### src/rtl/adder_pkg.sv
// rtl/adder_pkg.sv - shared state encoding, width limits and counter sizing for serial_adder
package adder_pkg;

    typedef enum logic [1:0] {
        IDLE = 2'd0,
        RUN  = 2'd1,
        DONE = 2'd2
    } state_t;

    localparam int WIDTH_MIN = 1;
    localparam int WIDTH_MAX = 32;

    // Bits needed to count 0..w-1; never less than one so WIDTH=1 still has a counter.
    function automatic int cnt_width(input int w);
        int n;
        n = 0;
        for (int i = 0; i < 32; i++) begin
            if ((1 << n) < w) begin
                n = n + 1;
            end
        end
        return (n < 1) ? 1 : n;
    endfunction

endpackage

### src/rtl/full_adder_bit.sv
// rtl/full_adder_bit.sv - one-bit full adder built from two half-adder stages
module full_adder_bit (
    input  logic a,
    input  logic b,
    input  logic cin,
    output logic s,
    output logic cout
);

    logic s1;
    logic c1;
    logic c2;

    assign s1   = a ^ b;
    assign c1   = a & b;
    assign s    = s1 ^ cin;
    assign c2   = s1 & cin;
    assign cout = c1 | c2;

endmodule

### src/rtl/serial_adder.sv
// rtl/serial_adder.sv - bit-serial LSB-first adder/subtractor with carry-out and signed overflow
module serial_adder
    import adder_pkg::*;
#(
    parameter int WIDTH = 8
) (
    input  logic             clk,
    input  logic             rst,
    input  logic             start,
    input  logic             sub,
    input  logic [WIDTH-1:0] a,
    input  logic [WIDTH-1:0] b,
    output logic             busy,
    output logic             done,
    output logic [WIDTH-1:0] sum,
    output logic             cout,
    output logic             ovf
);

    localparam int CW = cnt_width(WIDTH);

    if (WIDTH < WIDTH_MIN || WIDTH > WIDTH_MAX) begin : g_width_check
        $error("serial_adder: WIDTH out of range");
    end

    state_t           state;
    state_t           state_next;
    logic [WIDTH-1:0] a_sr;
    logic [WIDTH-1:0] b_sr;
    logic [WIDTH-1:0] res;
    logic [WIDTH-1:0] res_next;
    logic [CW-1:0]    cnt;
    logic             carry;
    logic             fa_s;
    logic             fa_c;
    logic             accept;
    logic             last;

    full_adder_bit u_fa (
        .a    (a_sr[0]),
        .b    (b_sr[0]),
        .cin  (carry),
        .s    (fa_s),
        .cout (fa_c)
    );

    assign accept   = start && (state == IDLE || state == DONE);
    assign last     = (state == RUN) && (cnt == CW'(WIDTH - 1));
    assign res_next = (res >> 1) | (WIDTH'(fa_s) << (WIDTH - 1));

    always_comb begin
        state_next = state;
        case (state)
            IDLE:    state_next = accept ? RUN : IDLE;
            RUN:     state_next = last ? DONE : RUN;
            DONE:    state_next = accept ? RUN : IDLE;
            default: state_next = IDLE;
        endcase
    end

    always_ff @(posedge clk) begin
        if (rst) begin
            state <= IDLE;
        end else begin
            state <= state_next;
        end
    end

    // Subtraction is a + ~b + 1: invert B on load and seed the carry with sub.
    always_ff @(posedge clk) begin
        if (rst) begin
            a_sr  <= '0;
            b_sr  <= '0;
            res   <= '0;
            cnt   <= '0;
            carry <= 1'b0;
            sum   <= '0;
            cout  <= 1'b0;
            ovf   <= 1'b0;
        end else if (accept) begin
            a_sr  <= a;
            b_sr  <= sub ? ~b : b;
            carry <= sub;
            cnt   <= '0;
        end else if (state == RUN) begin
            a_sr  <= a_sr >> 1;
            b_sr  <= b_sr >> 1;
            res   <= res_next;
            carry <= fa_c;
            cnt   <= cnt + CW'(1);
            if (last) begin
                sum  <= res_next;
                cout <= fa_c;
                ovf  <= carry ^ fa_c;
            end
        end
    end

    assign busy = (state == RUN);
    assign done = (state == DONE);

endmodule
### config.mk
export PLATFORM = ihp-sg13g2
export DESIGN_NAME = serial_adder
export DESIGN_NICKNAME = d
export VERILOG_FILES = /design/src/rtl/adder_pkg.sv /design/src/rtl/full_adder_bit.sv /design/src/rtl/serial_adder.sv
export SDC_FILE = /design/constraint.sdc
export NUM_CORES = 1
export LEC_CHECK = 0
export ABC_AREA = 1
export BUFFER_PORTS_ARGS = -buffer_cell sg13g2_buf_2
export CAP_MARGIN = 20
export CORE_ASPECT_RATIO = 1.1
export CORE_MARGIN = 20
export CORE_UTILIZATION = 42
export CTS_CLUSTER_DIAMETER = 200
export DETAILED_ROUTE_END_ITERATION = 10
export REMOVE_ABC_BUFFERS = 1
export SLEW_MARGIN = 5
export SYNTH_ARGS = -nofsm -noshare
export SYNTH_HDL_FRONTEND = slang
export SYNTH_HIERARCHICAL = 1
export SYNTH_SLANG_ARGS = --single-unit
### constraint.sdc
create_clock -name clk -period 0.9 [get_ports clk]
set_input_delay 0.045 -clock clk [delete_from_list [all_inputs] [get_ports clk]]
set_output_delay 0.045 -clock clk [all_outputs]
set_load 0.05 [all_outputs]
### ihp-sg13g2_excerpts/config.mk
# Excerpt of ihp-sg13g2/config.mk
# A value set with ?= is a default, which the design's own settings replace.
export DONT_USE_CELLS += \
sg13g2_lgcp_1 \
sg13g2_sighold \
sg13g2_slgcp_1 \
sg13g2_dfrbp_2
export MIN_ROUTING_LAYER    ?= Metal2
export MAX_ROUTING_LAYER    ?= Metal5
### ihp-sg13g2_excerpts/tech.lef
# Excerpt of ihp-sg13g2/lef/sg13g2_tech.lef
LAYER Metal2
  TYPE ROUTING ;
  DIRECTION VERTICAL ;
  PITCH 0.48 ;
  WIDTH 0.20 ;
END Metal2
LAYER Metal3
  TYPE ROUTING ;
  DIRECTION HORIZONTAL ;
  PITCH 0.42 ;
  WIDTH 0.20 ;
END Metal3
LAYER Metal4
  TYPE ROUTING ;
  DIRECTION VERTICAL ;
  PITCH 0.48 ;
  WIDTH 0.20 ;
END Metal4
LAYER Metal5
  TYPE ROUTING ;
  DIRECTION HORIZONTAL ;
  PITCH 0.42 ;
  WIDTH 0.20 ;
END Metal5
# Excerpt of ihp-sg13g2/lef/sg13g2_stdcell.lef
SITE CoreSite
  CLASS CORE ;
  SIZE 0.48 BY 3.78 ;
END CoreSite
### ihp-sg13g2_excerpts/setRC.tcl
# Excerpt of ihp-sg13g2/setRC.tcl
# kohm/um and pF/um, for estimates until the routed wires are extracted.
set_layer_rc -layer Metal2 -resistance 2.53519E-03 -capacitance 1.69121E-04
set_layer_rc -layer Metal3 -resistance 1.54329E-03 -capacitance 1.82832E-04
set_layer_rc -layer Metal4 -resistance 6.31424E-04 -capacitance 1.66454E-04
set_layer_rc -layer Metal5 -resistance 6.84051E-04 -capacitance 8.57431E-05
set_wire_rc -signal -resistance 2.07259E-03 -capacitance 1.73072E-04
set_wire_rc -clock -resistance 2.48603E-03 -capacitance 1.44812E-04
### ihp-sg13g2_excerpts/cells.lib
/* Parts of the Liberty data used for synthesis and timing (excerpt, values as in the source). It
   holds, for a selection of cell families, the type with the most total area after synthesis of run
   1. It also covers part of the worst setup path after synthesis of run 1. Delay tables are given
   for some arcs of that path. Further tables are examples, with their first few index points only.
   Other cells, attributes and tables are omitted. */
/* ihp-sg13g2/lib/sg13g2_stdcell_typ_1p20V_25C.lib */
library (sg13g2_stdcell_typ_1p20V_25C) {
  delay_model : table_lookup;
  capacitive_load_unit (1,pf);
  leakage_power_unit : "1pW";
  time_unit : "1ns";
  voltage_unit : "1V";
  nom_temperature : 25;
  nom_voltage : 1.2;
  operating_conditions (sg13g2_stdcell_typ_1p20V_25C) {
    process : 1;
    temperature : 25;
    voltage : 1.2;
  }
  lu_table_template (TIMING_DELAY_7x7ds1) {
    variable_1 : input_net_transition;
    variable_2 : total_output_net_capacitance;
  }
  power_lut_template (passive_POWER_7x1ds1) {
    variable_1 : input_transition_time;
  }
  cell (sg13g2_a21oi_1) {
    area : 9.072;
    cell_leakage_power : 114.477;
    pin (Y) {
      direction : "output";
      function : "!((A1*A2)+B1)";
      max_capacitance : 0.3;
    }
    pin (A1) {
      direction : "input";
      capacitance : 0.00301392;
      rise_capacitance : 0.00298592;
      fall_capacitance : 0.00304192;
    }
    pin (A2) {
      direction : "input";
      capacitance : 0.00304949;
      rise_capacitance : 0.00309582;
      fall_capacitance : 0.00300316;
    }
    pin (B1) {
      direction : "input";
      capacitance : 0.00287829;
      rise_capacitance : 0.0029488;
      fall_capacitance : 0.00280779;
    }
  }
  cell (sg13g2_buf_4) {
    area : 14.5152;
    pin (X) {
      direction : "output";
      function : "A";
      max_capacitance : 1.2;
      timing () {
        related_pin : "A";
        timing_sense : positive_unate;
        timing_type : combinational;
        cell_fall (TIMING_DELAY_7x7ds1) {
          index_1 ("0.0186, 0.0966, 0.174, 0.3294, 0.6408, 1.263, 2.5074");
          index_2 ("0.001, 0.0936, 0.156, 0.2592, 0.432, 0.72, 1.2");
          values ( \
            "0.0624446, 0.126646, 0.162059, 0.219971, 0.3164, 0.47678, 0.744084", \
            "0.0998451, 0.165055, 0.200625, 0.258456, 0.354944, 0.515315, 0.782426", \
            "0.124525, 0.191821, 0.227359, 0.285247, 0.381483, 0.541902, 0.809068", \
            "0.159644, 0.231784, 0.267445, 0.325087, 0.421314, 0.581694, 0.848629", \
            "0.206049, 0.287523, 0.324136, 0.381138, 0.476863, 0.636349, 0.903047", \
            "0.260422, 0.356317, 0.393672, 0.451581, 0.546171, 0.704788, 0.970741", \
            "0.316414, 0.433542, 0.476436, 0.536923, 0.632485, 0.792146, 1.05667" \
          );
        }
      }
    }
    pin (A) {
      direction : "input";
      capacitance : 0.00370215;
      rise_capacitance : 0.0038592;
      fall_capacitance : 0.00354511;
    }
  }
  cell (sg13g2_dfrbpq_1) {
    area : 48.9888;
    cell_leakage_power : 510.516;
    pin (Q) {
      direction : "output";
      function : "IQ";
      max_capacitance : 0.3;
    }
    pin (CLK) {
      direction : "input";
      capacitance : 0.00276968;
      rise_capacitance : 0.00296935;
      fall_capacitance : 0.00253673;
      internal_power () {
        rise_power (passive_POWER_7x1ds1) {
          index_1 ("0.0186, 0.0966");
          values ( \
            "0.0110468, 0.0106605" \
          );
        }
      }
    }
    pin (D) {
      direction : "input";
      capacitance : 0.00141962;
      rise_capacitance : 0.00140953;
      fall_capacitance : 0.00142972;
    }
    pin (RESET_B) {
      direction : "input";
      capacitance : 0.00508666;
      rise_capacitance : 0.00509659;
      fall_capacitance : 0.00507838;
    }
    ff (IQ,IQN) {
      clear : "RESET_B'";
      clocked_on : "CLK";
      next_state : "D";
    }
  }
  cell (sg13g2_inv_2) {
    area : 7.2576;
    pin (Y) {
      direction : "output";
      function : "!(A)";
      max_capacitance : 0.6;
      timing () {
        related_pin : "A";
        timing_sense : negative_unate;
        timing_type : combinational;
        cell_fall (TIMING_DELAY_7x7ds1) {
          index_1 ("0.0186, 0.0966, 0.174, 0.3294, 0.6408, 1.263, 2.5074");
          index_2 ("0.001, 0.0468, 0.078, 0.1296, 0.216, 0.36, 0.6");
          values ( \
            "0.0173028, 0.0716669, 0.106156, 0.163123, 0.258475, 0.417396, 0.68226", \
            "0.0342181, 0.117249, 0.15504, 0.213225, 0.308645, 0.46743, 0.732307", \
            "0.0429622, 0.15119, 0.195612, 0.259395, 0.357625, 0.516723, 0.781222", \
            "0.0539328, 0.201876, 0.259013, 0.336465, 0.4471, 0.613105, 0.878538", \
            "0.0687964, 0.27678, 0.354385, 0.456963, 0.594909, 0.787725, 1.07158", \
            "0.0883517, 0.380479, 0.491683, 0.632519, 0.819937, 1.06572, 1.40555", \
            "0.113438, 0.515765, 0.676644, 0.88139, 1.14059, 1.48104, 1.92428" \
          );
        }
      }
    }
    pin (A) {
      direction : "input";
      capacitance : 0.00567488;
      rise_capacitance : 0.0057764;
      fall_capacitance : 0.00557335;
    }
  }
  cell (sg13g2_nand2_1) {
    area : 7.2576;
    cell_leakage_power : 81.2456;
    pin (Y) {
      direction : "output";
      function : "!(A*B)";
      max_capacitance : 0.3;
    }
    pin (A) {
      direction : "input";
      capacitance : 0.00288593;
      rise_capacitance : 0.00292764;
      fall_capacitance : 0.00284422;
    }
    pin (B) {
      direction : "input";
      capacitance : 0.00297812;
      rise_capacitance : 0.00309603;
      fall_capacitance : 0.0028602;
    }
  }
  cell (sg13g2_nand2_2) {
    area : 10.8864;
    pin (Y) {
      direction : "output";
      function : "!(A*B)";
      max_capacitance : 0.6;
      timing () {
        related_pin : "B";
        timing_sense : negative_unate;
        timing_type : combinational;
        cell_fall (TIMING_DELAY_7x7ds1) {
          index_1 ("0.0186, 0.0966, 0.174, 0.3294, 0.6408, 1.263, 2.5074");
          index_2 ("0.001, 0.0468, 0.078, 0.1296, 0.216, 0.36, 0.6");
          values ( \
            "0.0335398, 0.133185, 0.199677, 0.309473, 0.493418, 0.799786, 1.31017", \
            "0.0573555, 0.170153, 0.237361, 0.347459, 0.53152, 0.838136, 1.34871", \
            "0.0707263, 0.201703, 0.271956, 0.383336, 0.567648, 0.874229, 1.38559", \
            "0.0874377, 0.253501, 0.332187, 0.450887, 0.638709, 0.946017, 1.45676", \
            "0.109149, 0.33448, 0.431088, 0.567201, 0.771483, 1.08904, 1.60204", \
            "0.141235, 0.454795, 0.580609, 0.752435, 0.993675, 1.34648, 1.8855", \
            "0.190172, 0.620193, 0.797667, 1.02807, 1.33693, 1.76615, 2.37824" \
          );
        }
      }
    }
    pin (A) {
      direction : "input";
      capacitance : 0.00559162;
      rise_capacitance : 0.00568422;
      fall_capacitance : 0.00549903;
    }
    pin (B) {
      direction : "input";
      capacitance : 0.00571313;
      rise_capacitance : 0.00595231;
      fall_capacitance : 0.00547395;
    }
  }
}
# After elaboration in Yosys (flattened, before gate mapping)
# Index checks and enable logic that the tools add are counted.
# classes
addsub	1
n_eq_ne	3
mux	10
bitwise_logic	9
n_reduce_logical	9
# op_table
cell	n
8-bit two-way mux	5
8-bit inverter	1
7-bit by 8-bit OR with 8-bit output	1
2-bit one-hot mux with 2 select lines	1
2-bit OR reduction	2
3-bit by 1-bit adder with 3-bit output (second input constant)	1
3-bit == test (second input constant)	1
1-bit two-way mux	3
3-bit AND reduction	1
1-bit bitwise XOR	3
1-bit bitwise AND	2
2-bit by 1-bit == test with 1-bit output (second input constant)	1
2-bit == test (second input constant)	1
1-bit logical AND	2
2-bit logical NOT	1
2-bit two-way mux	1
2-bit AND reduction	1
2-bit nonzero test	1
1-bit logical OR	1
1-bit inverter	1
1-bit OR	1
# totals
regBits	40
elab_cells	41

# Longest topological paths before layout
# Gate-level depths: netlist of run 1.
# logic_depth
depth_word	5
mapped_depth	7

# Cells and area by module
# The synthesis of run 1 kept the hierarchy.
# modules_own_cells
module	n_inst	cells_each	area_per_inst_um2
serial_adder	1	225	3500.0
full_adder_bit	1	11	88.9

# Worst setup path before layout of run 1
# Ideal clock, no wire load.
# synth_path
path_type	reg2reg
startpoint	register state[0]
endpoint	register ovf
setup_ns	0.120
arrival_time_ns	0.816
path_slack_ns	-0.037
stages_incl_launch_ff	8
n_path_buf	1
synth_period_minus_slack_ns	0.937
cell_sequence	dfrbpq_1 -> inv_2 -> nor2_2 -> nand2_2 -> buf_4 -> nand2b_1 -> nand2_1 -> nor2b_1
# synth_via
elab_cells_between_ends	8
# synth_lines
element	line	text
from (decl)	serial_adder.sv:26	state_t state;
from (signal assigned)	serial_adder.sv:65	state <= state_next;
2-bit by 1-bit == test with 1-bit output (*)	--	
via busy	serial_adder.sv:13	output logic busy,
1-bit logical AND	serial_adder.sv:48	assign last = (state == RUN) && (cnt == CW'(WIDTH - 1));
3-bit AND reduction (no line) (*)	--	
to (signal assigned)	serial_adder.sv:94	ovf <= carry ^ fa_c;
to (decl)	serial_adder.sv:17	output logic ovf
# Mark *: on every way through the listed nets, which the timed path passes. The rest lies on a longest branch.
# A chain may end at the register's enable or synchronous reset.

# Use of the excerpt's cells after synthesis of run 1
# synth_cells_by_type
lib_cell	n	total_area_um2
dfrbpq_1	39	1910.6
nand2_1	58	420.9
a21oi_1	32	290.3
nand2_2	5	54.4
buf_4	2	29.0
inv_2	4	29.0
types not in the excerpt (15)	96	854.6
total	236	3588.9

# Worst setup path after synthesis of run 1, arc by arc
# Ideal clock, no wire load.
# synth_launch
path_type	reg2reg
launch_clk_at_ns	0.0000
# synth_arcs
lib_cell	pins	edges	input_slew_ns	fanout	output_load_pF	cell_delay_ns
dfrbpq_1	CLK->Q	rise->rise	0.0000	2	0.0145	0.1866
inv_2	A->Y	rise->fall	0.0689	2	0.0110	0.0440
nor2_2	B->Y	fall->rise	0.0313	8	0.0741	0.2525
nand2_2	B->Y	rise->fall	0.3179	2	0.0064	0.1054
buf_4	A->X	fall->fall	0.0662	10	0.0285	0.1045
nand2b_1	B->Y	fall->rise	0.0377	1	0.0029	0.0385
nand2_1	A->Y	rise->fall	0.0323	1	0.0028	0.0422
nor2b_1	A->Y	fall->rise	0.0354	1	0.0014	0.0427
# synth_capture
arrival_time_ns	0.8165
required_ns	0.7796
path_slack_ns	-0.0368

==> flow_summary.ini, run 1 <==
[placement]
dpl.hpwl_mm = 4.67
number_of_buffer_cells_added_on_primary_ports = 31
place_congestion = 0.487
post-place-cells = 318
dp_worst_setup_slack_ps = 11.4

[synth]
synthesis.instances = 236
synth_seq_area_share_pct = 53.2
mean_instance_size_in_the_synthesized_netlist_um2 = 15.2
ys.warnings.count = 4
synth_seq_cells = 39
synthesis.area_um2 = 3590
post_synth_num_cell_types = 21

[power]
power_density_nw_per_um2 = 790
irDropWorstVdd_mv = 4.63
post-layout-total-power_w = 0.00365
leakage_nw = 228

[sta]
slew_viol_final = 0
final.setup.tns_ps = 0
slew_headroom_pct = 92.7
final_min_period_over_clock_period_pct = 94.2
setup_ws_ps = 51.8
drv_fanout = 0
fin_skew_ps = 6.03
period_needed_ps = 848
setup_viol_count_final = 0
rsz0062_at_grt = false
clock.fmax_ghz = 1.18
worst-slew-pin-transition_ps = 182
hold_viol_final = 0

[routing]
via_count = 1651
drc = 0
routedWlPerCell_um = 18.2
average_vias_per_placed_instance = 4.88
drt-metal2-wl_mm = 3.45
drt_first_pass_iters = 4
drt-total-wl_mm = 6.16
metal4WireLength_um = 26
postRouteAntennaNets = 0
routed-wl-metal3_mm = 2.68
dr.first_iter.drc_count = 39

[global_routing]
first_global_vias = 1751
grt_busiest_layer = Metal2
groute.layer.metal4.usage_pct = 0
grt.overflow.total = 0
grt_util_metal3_pct = 8.55
antenna_violations_before_repair = 0
first_pass_grt_wire_length_mm = 10.2
gr-usage-all-layers_pct = 5.20
globalRoutemetal2Util_pct = 12.6
grt_max_degree = 9

[floorplan]
num_tap_cells = 0
die_width_um = 128
floorplan.die.height_um = 137
standard_cell_rows = 24
io_pins = 32
core_area_um2 = 7970
initial_core_util_pct = 45.0
die_area_um2 = 17500

[final_layout]
util_after_layout_pct = 57.9
area_growth_syn_to_layout_pct = 28.5
post_route_cells_drive_above_1_share_pct = 22.5
nFillCells = 461
non_filler_instances = 338
final_nets = 359
antenna-diode-count = 0

[setup_path]
path_cells = dlygate4sd3_1, buf_2, inv_2, buf_1, o21ai_1, nor3_1
critPathCaptureType = flop
criticalPathCategory = primary input to flop
timing.critical_path.required_ps = 980
worst_case_reg_to_reg_path_depth = 7
cp_max_fo = 7
critPathLaunchType = primary input
worst_path_max_delay_cell = sg13g2_dlygate4sd3_1
max_stage_delay_ps = 360
crit_arrival_ps = 930

[cts]
clk_latency_ps = 220
cts_tree = built
clock_tree.root_cell = sg13g2_buf_4
h-tree-depth = 3
clkSlewWorstSetupHoldPaths_ps = 40
clock_sink_count = 39
cts.path.max_buffers = 2
numCtsBuffers = 9

[min_path]
min_path_cells = 3
hold_path_class = primary input to flop

[outcome]
run_status = finished clean

[run]
drv_cap = 0
## routing by layer
metal / part of all wire [%] / up-vias
Metal4: 0.42 / 0
Metal5: 0 / -
Metal1: - / 951
Metal3: 43 / 12
Metal2: 56 / 688
## per-stage QoR
step | hold WS, ps | instance area, um^2
floorplan | 97.7 | 3750
global placement | 210 | 4250
detailed placement | 218 | 4250
CTS | 16.1 | 4500
global route | 17.6 | 4610
finish | 33.2 | 4610
## path summary, 6_finish.rpt
kind | start | end | slack [ps]
hold / removal | a[3] | a_sr[3]$_SDFFE_PP0P_ | 30
setup / recovery | rst | carry$_SDFFE_PP0P_ | 50
hold reg to reg | res[1]$_SDFFE_PP0P_ | res[1]$_SDFFE_PP0P_ | 290
setup reg to reg | a_sr[0]$_SDFFE_PP0P_ | ovf$_SDFFE_PP0P_ | 60
## cell families (layout without fill, tap and decap cells)
| group | count (synthesis) | count (layout) | synth area share (%) |
|---|---|---|---|
| XOR/XNOR | 10 | 10 | 4.04 |
| AO/OA/AOI/OAI | 48 | 48 | 12.1 |
| buffers and inverters | 31 | 95 | 6.72 |
| AND/OR/NAND/NOR | 107 | 107 | 23.7 |
| other | 1 | 39 | 0.202 |
| flip-flops | 39 | 39 | 53.2 |
## synth_stat cells
library cell     count  area (um^2)
sg13g2_buf_4         2         29.0
sg13g2_nor2_2        3         32.7
sg13g2_xnor2_1       9          131
sg13g2_nor3_1        6         54.4
sg13g2_a21oi_1      32          290
sg13g2_inv_2         4         29.0
sg13g2_buf_1         1         7.26
sg13g2_inv_4         1         10.9
sg13g2_nor2_1       17          123
sg13g2_nor2b_1       3         27.2
sg13g2_nand3_1      12          109
sg13g2_nand2_1      58          421
sg13g2_o21ai_1      16          145
sg13g2_buf_8         1         23.6
sg13g2_dfrbpq_1     39         1910
sg13g2_inv_1        16         87.1
sg13g2_nand2_2       5         54.4
sg13g2_xor2_1        1         14.5
sg13g2_tiehi         1         7.26
sg13g2_nand2b_1      3         27.2
sg13g2_buf_2         6         54.4
## power by group
| group | switching, W | internal (W) |
|---|---|---|
| combinational | 0.000211 | 0.000175 |
| clock | 0.000380 | 0.000370 |
| sequential | 0.0000396 | 0.00247 |
| total | 0.000631 | 0.00301 |
## worst max-delay path, delay by kind of cell
kind	cells	cell delay, ps
buffers and inverters	4	720
AND/OR/NAND/NOR	1	90
AO/OA/AOI/OAI	1	70
## state kept, by name, indices dropped and copies added (netlist names)
register and flops:
b_sr 8, res 7, cnt 3, ovf 1, cout 1, a_sr 8
carry 1, state 2, sum 8
## layout by cell type (no fill, tap or decap)
cell                  instances
sg13g2_a21oi_1               32
sg13g2_xor2_1                 1
sg13g2_nor2b_1                3
sg13g2_buf_8                  7
sg13g2_buf_1                 14
sg13g2_inv_2                  4
sg13g2_nand2_1               57
sg13g2_nand2b_1               3
sg13g2_inv_1                 17
sg13g2_buf_4                 11
sg13g2_nor2_1                15
sg13g2_xnor2_1                9
sg13g2_dfrbpq_2               6
sg13g2_tiehi                 39
sg13g2_nand3_1               12
sg13g2_nor2_2                 5
sg13g2_dlygate4sd3_1          5
sg13g2_nor3_1                 6
sg13g2_nand2_2                6
sg13g2_buf_2                 36
sg13g2_o21ai_1               16
sg13g2_dfrbpq_1              33
sg13g2_inv_4                  1
## layout make-up
class                      instances  area, um^2  area share [%]
clock buffer                       9         131            2.83
inverter                          21         127            2.75
timing repair buffer              64         704            15.3
clock inverter                     1        5.44           0.118
tie                               39         283            6.14
sequential                        39        1920            41.7
multi-input combinational        165        1440            31.2
## timing repair
action | in CTS | in global routing
setup endpoints to repair | 3 | 20
hold endpoints to repair | 5 | 0
setup buffers | 1 | 4
gates resized for setup | 5 | 16
pin swaps | 1 | 2
hold buffers | 5 | 0
Note: power is estimated with default switching activity, not from simulation.
==> inputs of run 2 (changes only) <==
==> constraint.sdc (replaced) <==
create_clock -name clk -period 0.8 [get_ports clk]
set_input_delay 0.04 -clock clk [delete_from_list [all_inputs] [get_ports clk]]
set_output_delay 0.04 -clock clk [all_outputs]
set_load 0.05 [all_outputs]
==> flow_summary.ini, run 2 (same netlist as run 1, synthesis figures left out) <==
[sta]
worst-slew-pin-transition_ps = 251
drv_fanout = 0
timing.hold.ws_ps = 16.9
slew_viol_final = 0
setup_viol_count_final = 32
period_needed_ps = 892
rsz0062_at_grt = true
slew_headroom_pct = 90.0
clock.fmax_ghz = 1.12
hold_viol_final = 0
setup_ws_ps = -91.8
fin_skew_ps = 6.17
final_min_period_over_clock_period_pct = 111

[routing]
drc = 0
postRouteAntennaNets = 0
drt_first_pass_iters = 4
via_count = 1792
routedWlPerCell_um = 19.2
drt-total-wl_mm = 6.98
average_vias_per_placed_instance = 4.94
dr.first_iter.drc_count = 60

[setup_path]
timing.critical_path.required_ps = 900
crit_arrival_ps = 1000
r2r_start = state[0]$_SDFF_PP0_
criticalPathCategory = flop to flop
worst_case_reg_to_reg_path_depth = 8
critPathCaptureType = flop
critPathLaunchType = flop
cp_max_fo = 4
crit_start = state[0]$_SDFF_PP0_
critical_path.reg2reg.endpoint = sum[7]$_SDFFE_PP0P_
reg2reg_slack_ps = -90
timing.critical_path.to = sum[7]$_SDFFE_PP0P_

[power]
leakage_nw = 203
irDropWorstVdd_mv = 9.22
power_density_nw_per_um2 = 826
post-layout-total-power_w = 0.00429

[cts]
cts_tree = built
clock_tree.root_cell = sg13g2_buf_4
cts.path.max_buffers = 2
clk_latency_ps = 220
clkSlewWorstSetupHoldPaths_ps = 40
h-tree-depth = 3
clock_sink_count = 39
numCtsBuffers = 9

[floorplan]
standard_cell_rows = 24
floorplan.die.height_um = 137
core_area_um2 = 7970
io_pins = 32
initial_core_util_pct = 45.0
num_tap_cells = 0
die_area_um2 = 17500
die_width_um = 128

[global_routing]
grt.overflow.total = 0
antenna_violations_before_repair = 0
grt_max_degree = 9
first_global_vias = 1812
gr-usage-all-layers_pct = 5.51
first_pass_grt_wire_length_mm = 10.8

[min_path]
hold_path_class = primary input to flop

[placement]
dpl_cell_area_um2 = 4430
dpl.hpwl_mm = 5.05
number_of_buffer_cells_added_on_primary_ports = 31
place_congestion = 0.485

[final_layout]
postLayoutCellArea_um2 = 5190
area_growth_syn_to_layout_pct = 44.6
final_cell_mix = 41 x sg13g2_nand2_1, 39 x sg13g2_tiehi, 38 x sg13g2_buf_2
final_nets = 384
mostFrequentLayoutCell = sg13g2_nand2_1
nFillCells = 427
biggestRegsByFlops = a_sr: 8 flops, b_sr: 8 flops, sum: 8 flops
antenna-diode-count = 0
post_route_cells_drive_above_1_share_pct = 33.9

[outcome]
violations = setup timing
run_status = finished, violations left

[run]
drv_cap = 0
-- run 2: report_power, final --
part | switching (W) | total, W | internal [W]
registers | 0.0000484 | 0.00282 | 0.00278
logic | 0.000289 | 0.000599 | 0.000310
clock network | 0.000447 | 0.000864 | 0.000416
-- run 2: worst max-delay path, stage by stage (launching register included) --
cell and delay, ps:
sg13g2_dfrbpq_2 220, sg13g2_inv_4 40, sg13g2_nor2_2 80, sg13g2_buf_2 100, sg13g2_nand2_2 70, sg13g2_buf_2 100, sg13g2_nor2_2 70, sg13g2_nand2_1 60
sg13g2_nand2_1 40
-- run 2: how the worst min path moves through the flow --
stage	depth (start not counted)	slack [ps]	start	endpoint
global route	3	10	a[5]	a_sr[5]$_SDFFE_PP0P_
global placement	3	210	a[7]	a_sr[7]$_SDFFE_PP0P_
floorplan	1	90	rst	b_sr[0]$_SDFFE_PP0P_
finish	3	20	a[5]	a_sr[5]$_SDFFE_PP0P_
CTS	3	0.2	a[2]	a_sr[2]$_SDFFE_PP0P_
detailed placement	3	210	a[7]	a_sr[7]$_SDFFE_PP0P_
-- run 2: what timing repair did --
action                                  4_1_cts  5_1_grt
endpoints found under the setup margin       34       40
endpoints found under the hold margin         3        1
pin swaps                                     9       17
setup buffers                                 9        5
resized for setup                            32       45
hold buffers                                  3        1
-- run 2: stage by stage --
step / setup TNS (ps) / instances / worst slack (ps) / utilization [%]
floorplan: -5820 / 264 / -308 / -
global placement: -108 / 337 / -35.5 / 55.6
detailed placement: -367 / 337 / -46.4 / 55.6
CTS: -375 / 359 / -65.8 / 61.5
global route: -2970 / 363 / -131 / 65.1
finish: -1120 / 363 / -91.8 / 65.1
-- run 2: final cells by class --
type	count	area [um^2]	area share, %
repair buffers	89	1120	21.7
flip-flops and latches	39	1920	37.0
tie cells	39	283	5.45
clock inverters	1	5.44	0.105
inverters	21	134	2.59
multi-input cells	165	1590	30.7
clock buffers	9	131	2.52
-- run 2: routing by layer --
layer	wire length [um]	vias to the layer above	global-route usage, %
Metal3	2790	15	8.44
Metal1	-	1004	-
Metal2	4150	773	14.2
Metal5	0	-	0
Metal4	49	0	0
==> inputs of run 3 (changes only) <==
--- a/config.mk
+++ b/config.mk
@@ -6,7 +6,7 @@
 export NUM_CORES = 1
 export LEC_CHECK = 0
 export ABC_AREA = 1
-export BUFFER_PORTS_ARGS = -buffer_cell sg13g2_buf_2
+export BUFFER_PORTS_ARGS = -buffer_cell sg13g2_buf_1
 export CAP_MARGIN = 20
 export CORE_ASPECT_RATIO = 1.1
 export CORE_MARGIN = 20
==> flow_summary.ini, run 3 (same netlist as run 1, synthesis figures left out) <==
[setup_path]
worst_case_reg_to_reg_path_depth = 6
crit_arrival_ps = 950
timing.critical_path.to = res[3]$_SDFFE_PP0P_
worst-path-buf-inv = 3
timing.critical_path.required_ps = 910
reg2reg_slack_ps = -40
crit_start = state[1]$_SDFF_PP0_
max_stage_delay_ps = 190
critical-path-top-delay-family = buffers and inverters
path_cells = inv_2, nand2_2, buf_2, buf_8, o21ai_1, a21oi_1
worst_path_max_delay_cell = sg13g2_dfrbpq_2
criticalPathCategory = flop to flop
r2r_start = state[1]$_SDFF_PP0_
critPathLaunchType = flop
critPathCaptureType = flop
cp_max_fo = 8
worstSetupPathDepth = 6
critical_path.reg2reg.endpoint = res[3]$_SDFFE_PP0P_

[global_routing]
grt_max_degree = 9
antenna_violations_before_repair = 0
first_global_vias = 1833
gr-usage-all-layers_pct = 5.55
grt.overflow.total = 0
first_pass_grt_wire_length_mm = 11.0

[power]
leakage_nw = 210
irDropWorstVdd_mv = 4.98
post-layout-total-power_w = 0.00421
power_density_nw_per_um2 = 841

[sta]
slew_headroom_pct = 90.1
rsz0062_at_grt = true
setup_ws_ps = -38.0
final.setup.tns_ps = -309
clock.fmax_ghz = 1.19
final_min_period_over_clock_period_pct = 105
drv_fanout = 0
hold_viol_final = 0
fin_skew_ps = 3.22
period_needed_ps = 838
slew_viol_final = 0
setup_viol_count_final = 28
worst-slew-pin-transition_ps = 247

[floorplan]
die_width_um = 128
die_area_um2 = 17500
io_pins = 32
floorplan.die.height_um = 137
core_area_um2 = 7970
num_tap_cells = 0
initial_core_util_pct = 45.0
standard_cell_rows = 24

[routing]
drt_first_pass_iters = 4
average_vias_per_placed_instance = 4.90
drc = 0
dr.first_iter.drc_count = 105
drt-total-wl_mm = 6.71
postRouteAntennaNets = 0
via_count = 1745
routedWlPerCell_um = 18.9
drt-metal2-wl_mm = 3.87
routed-wl-metal3_mm = 2.69
metal4WireLength_um = 151

[placement]
place_congestion = 0.489
number_of_buffer_cells_added_on_primary_ports = 31
dpl.hpwl_mm = 4.87

[min_path]
hold_path_class = primary input to flop

[cts]
clock_tree.root_cell = sg13g2_buf_4
clk_latency_ps = 230
cts.path.max_buffers = 2
cts_tree = built
clkSlewWorstSetupHoldPaths_ps = 40
numCtsBuffers = 9
clock_sink_count = 39
h-tree-depth = 3

[final_layout]
final_cell_mix = 50 x sg13g2_buf_1, 39 x sg13g2_tiehi, 37 x sg13g2_nand2_1
mostFrequentLayoutCell = sg13g2_buf_1
biggestRegsByFlops = a_sr: 8 flops, b_sr: 8 flops, sum: 8 flops
antenna-diode-count = 0
final_nets = 377
nFillCells = 448
register_area_um2 = 1920
area_of_the_multi_input_gates_um2 = 1630
post_route_cells_drive_above_1_share_pct = 28.7
area_growth_syn_to_layout_pct = 39.3

[outcome]
run_status = finished, violations left
violations = setup timing

[run]
drv_cap = 0
run 3: cell count changes in the layout (fill, tap and decap cells not counted), moves of 2 or more:
cell / before / now
sg13g2_buf_2: 38 / 14
sg13g2_buf_1: 27 / 50
sg13g2_nand2_1: 41 / 37
sg13g2_nand2_2: 22 / 26
sg13g2_buf_8: 15 / 12
sg13g2_a21oi_1: 24 / 22
sg13g2_a21oi_2: 8 / 10
sg13g2_buf_16: 3 / 1
run 3: final cells by class:
cell class              count  area share, %
clock buffers               9           2.61
clock inverters             1          0.109
inverters                  21           2.61
multi-input cells         165           32.6
flip-flops and latches     39           38.4
tie cells                  39           5.66
repair buffers             82           18.0
run 3: how the worst min path moves through the flow:
stage	startpoint	to	cells after the start
final	a[4]	a_sr[4]$_SDFFE_PP0P_	3
after global routing	a[4]	a_sr[4]$_SDFFE_PP0P_	3
after CTS	a[4]	a_sr[4]$_SDFFE_PP0P_	3
after detailed placement	a[7]	a_sr[7]$_SDFFE_PP0P_	3
after global placement	a[7]	a_sr[7]$_SDFFE_PP0P_	3
after floorplan	rst	b_sr[0]$_SDFFE_PP0P_	1
run 3: power breakdown:
group	switching [W]	internal (W)
Sequential	0.0000488	0.00278
Combinational	0.000282	0.000258
Clock	0.000425	0.000415
Total	0.000756	0.00345
run 3: metal layers:
metal / up-vias / GRT usage, % / share of wire [%]
Metal4: 0 / 0 / 2.3
Metal3: 27 / 8.38 / 40
Metal1: 986 / - / -
Metal5: - / 0 / 0
Metal2: 732 / 14.4 / 58
run 3: worst reg2reg max path, stage by stage, from the launching register on:
cell and delay (ps):
sg13g2_dfrbpq_2 190, sg13g2_inv_2 40, sg13g2_nand2_2 110, sg13g2_buf_2 130
sg13g2_buf_8 90, sg13g2_o21ai_1 100, sg13g2_a21oi_1 60
run 3: metrics by stage:
stage	setup slack (ps)	cells	utilization, %	hold slack (ps)	cell area, um^2
after CTS	-52.4	350	60.3	14.2	4800
after floorplan	-308	264	-	92.7	3750
final	-38.0	356	62.7	27.0	5000
after global placement	-47.1	332	54.8	199	4370
after detailed placement	-51.3	332	54.8	209	4370
after global routing	-111	356	62.7	23.3	5000
run 3: what timing repair did:
item	4_1_cts	5_1_grt
setup buffers	5	6
endpoints found under the hold margin	4	0
hold buffers	4	0
setup endpoints to repair	39	39
resized for setup	47	29
pin swaps	28	15
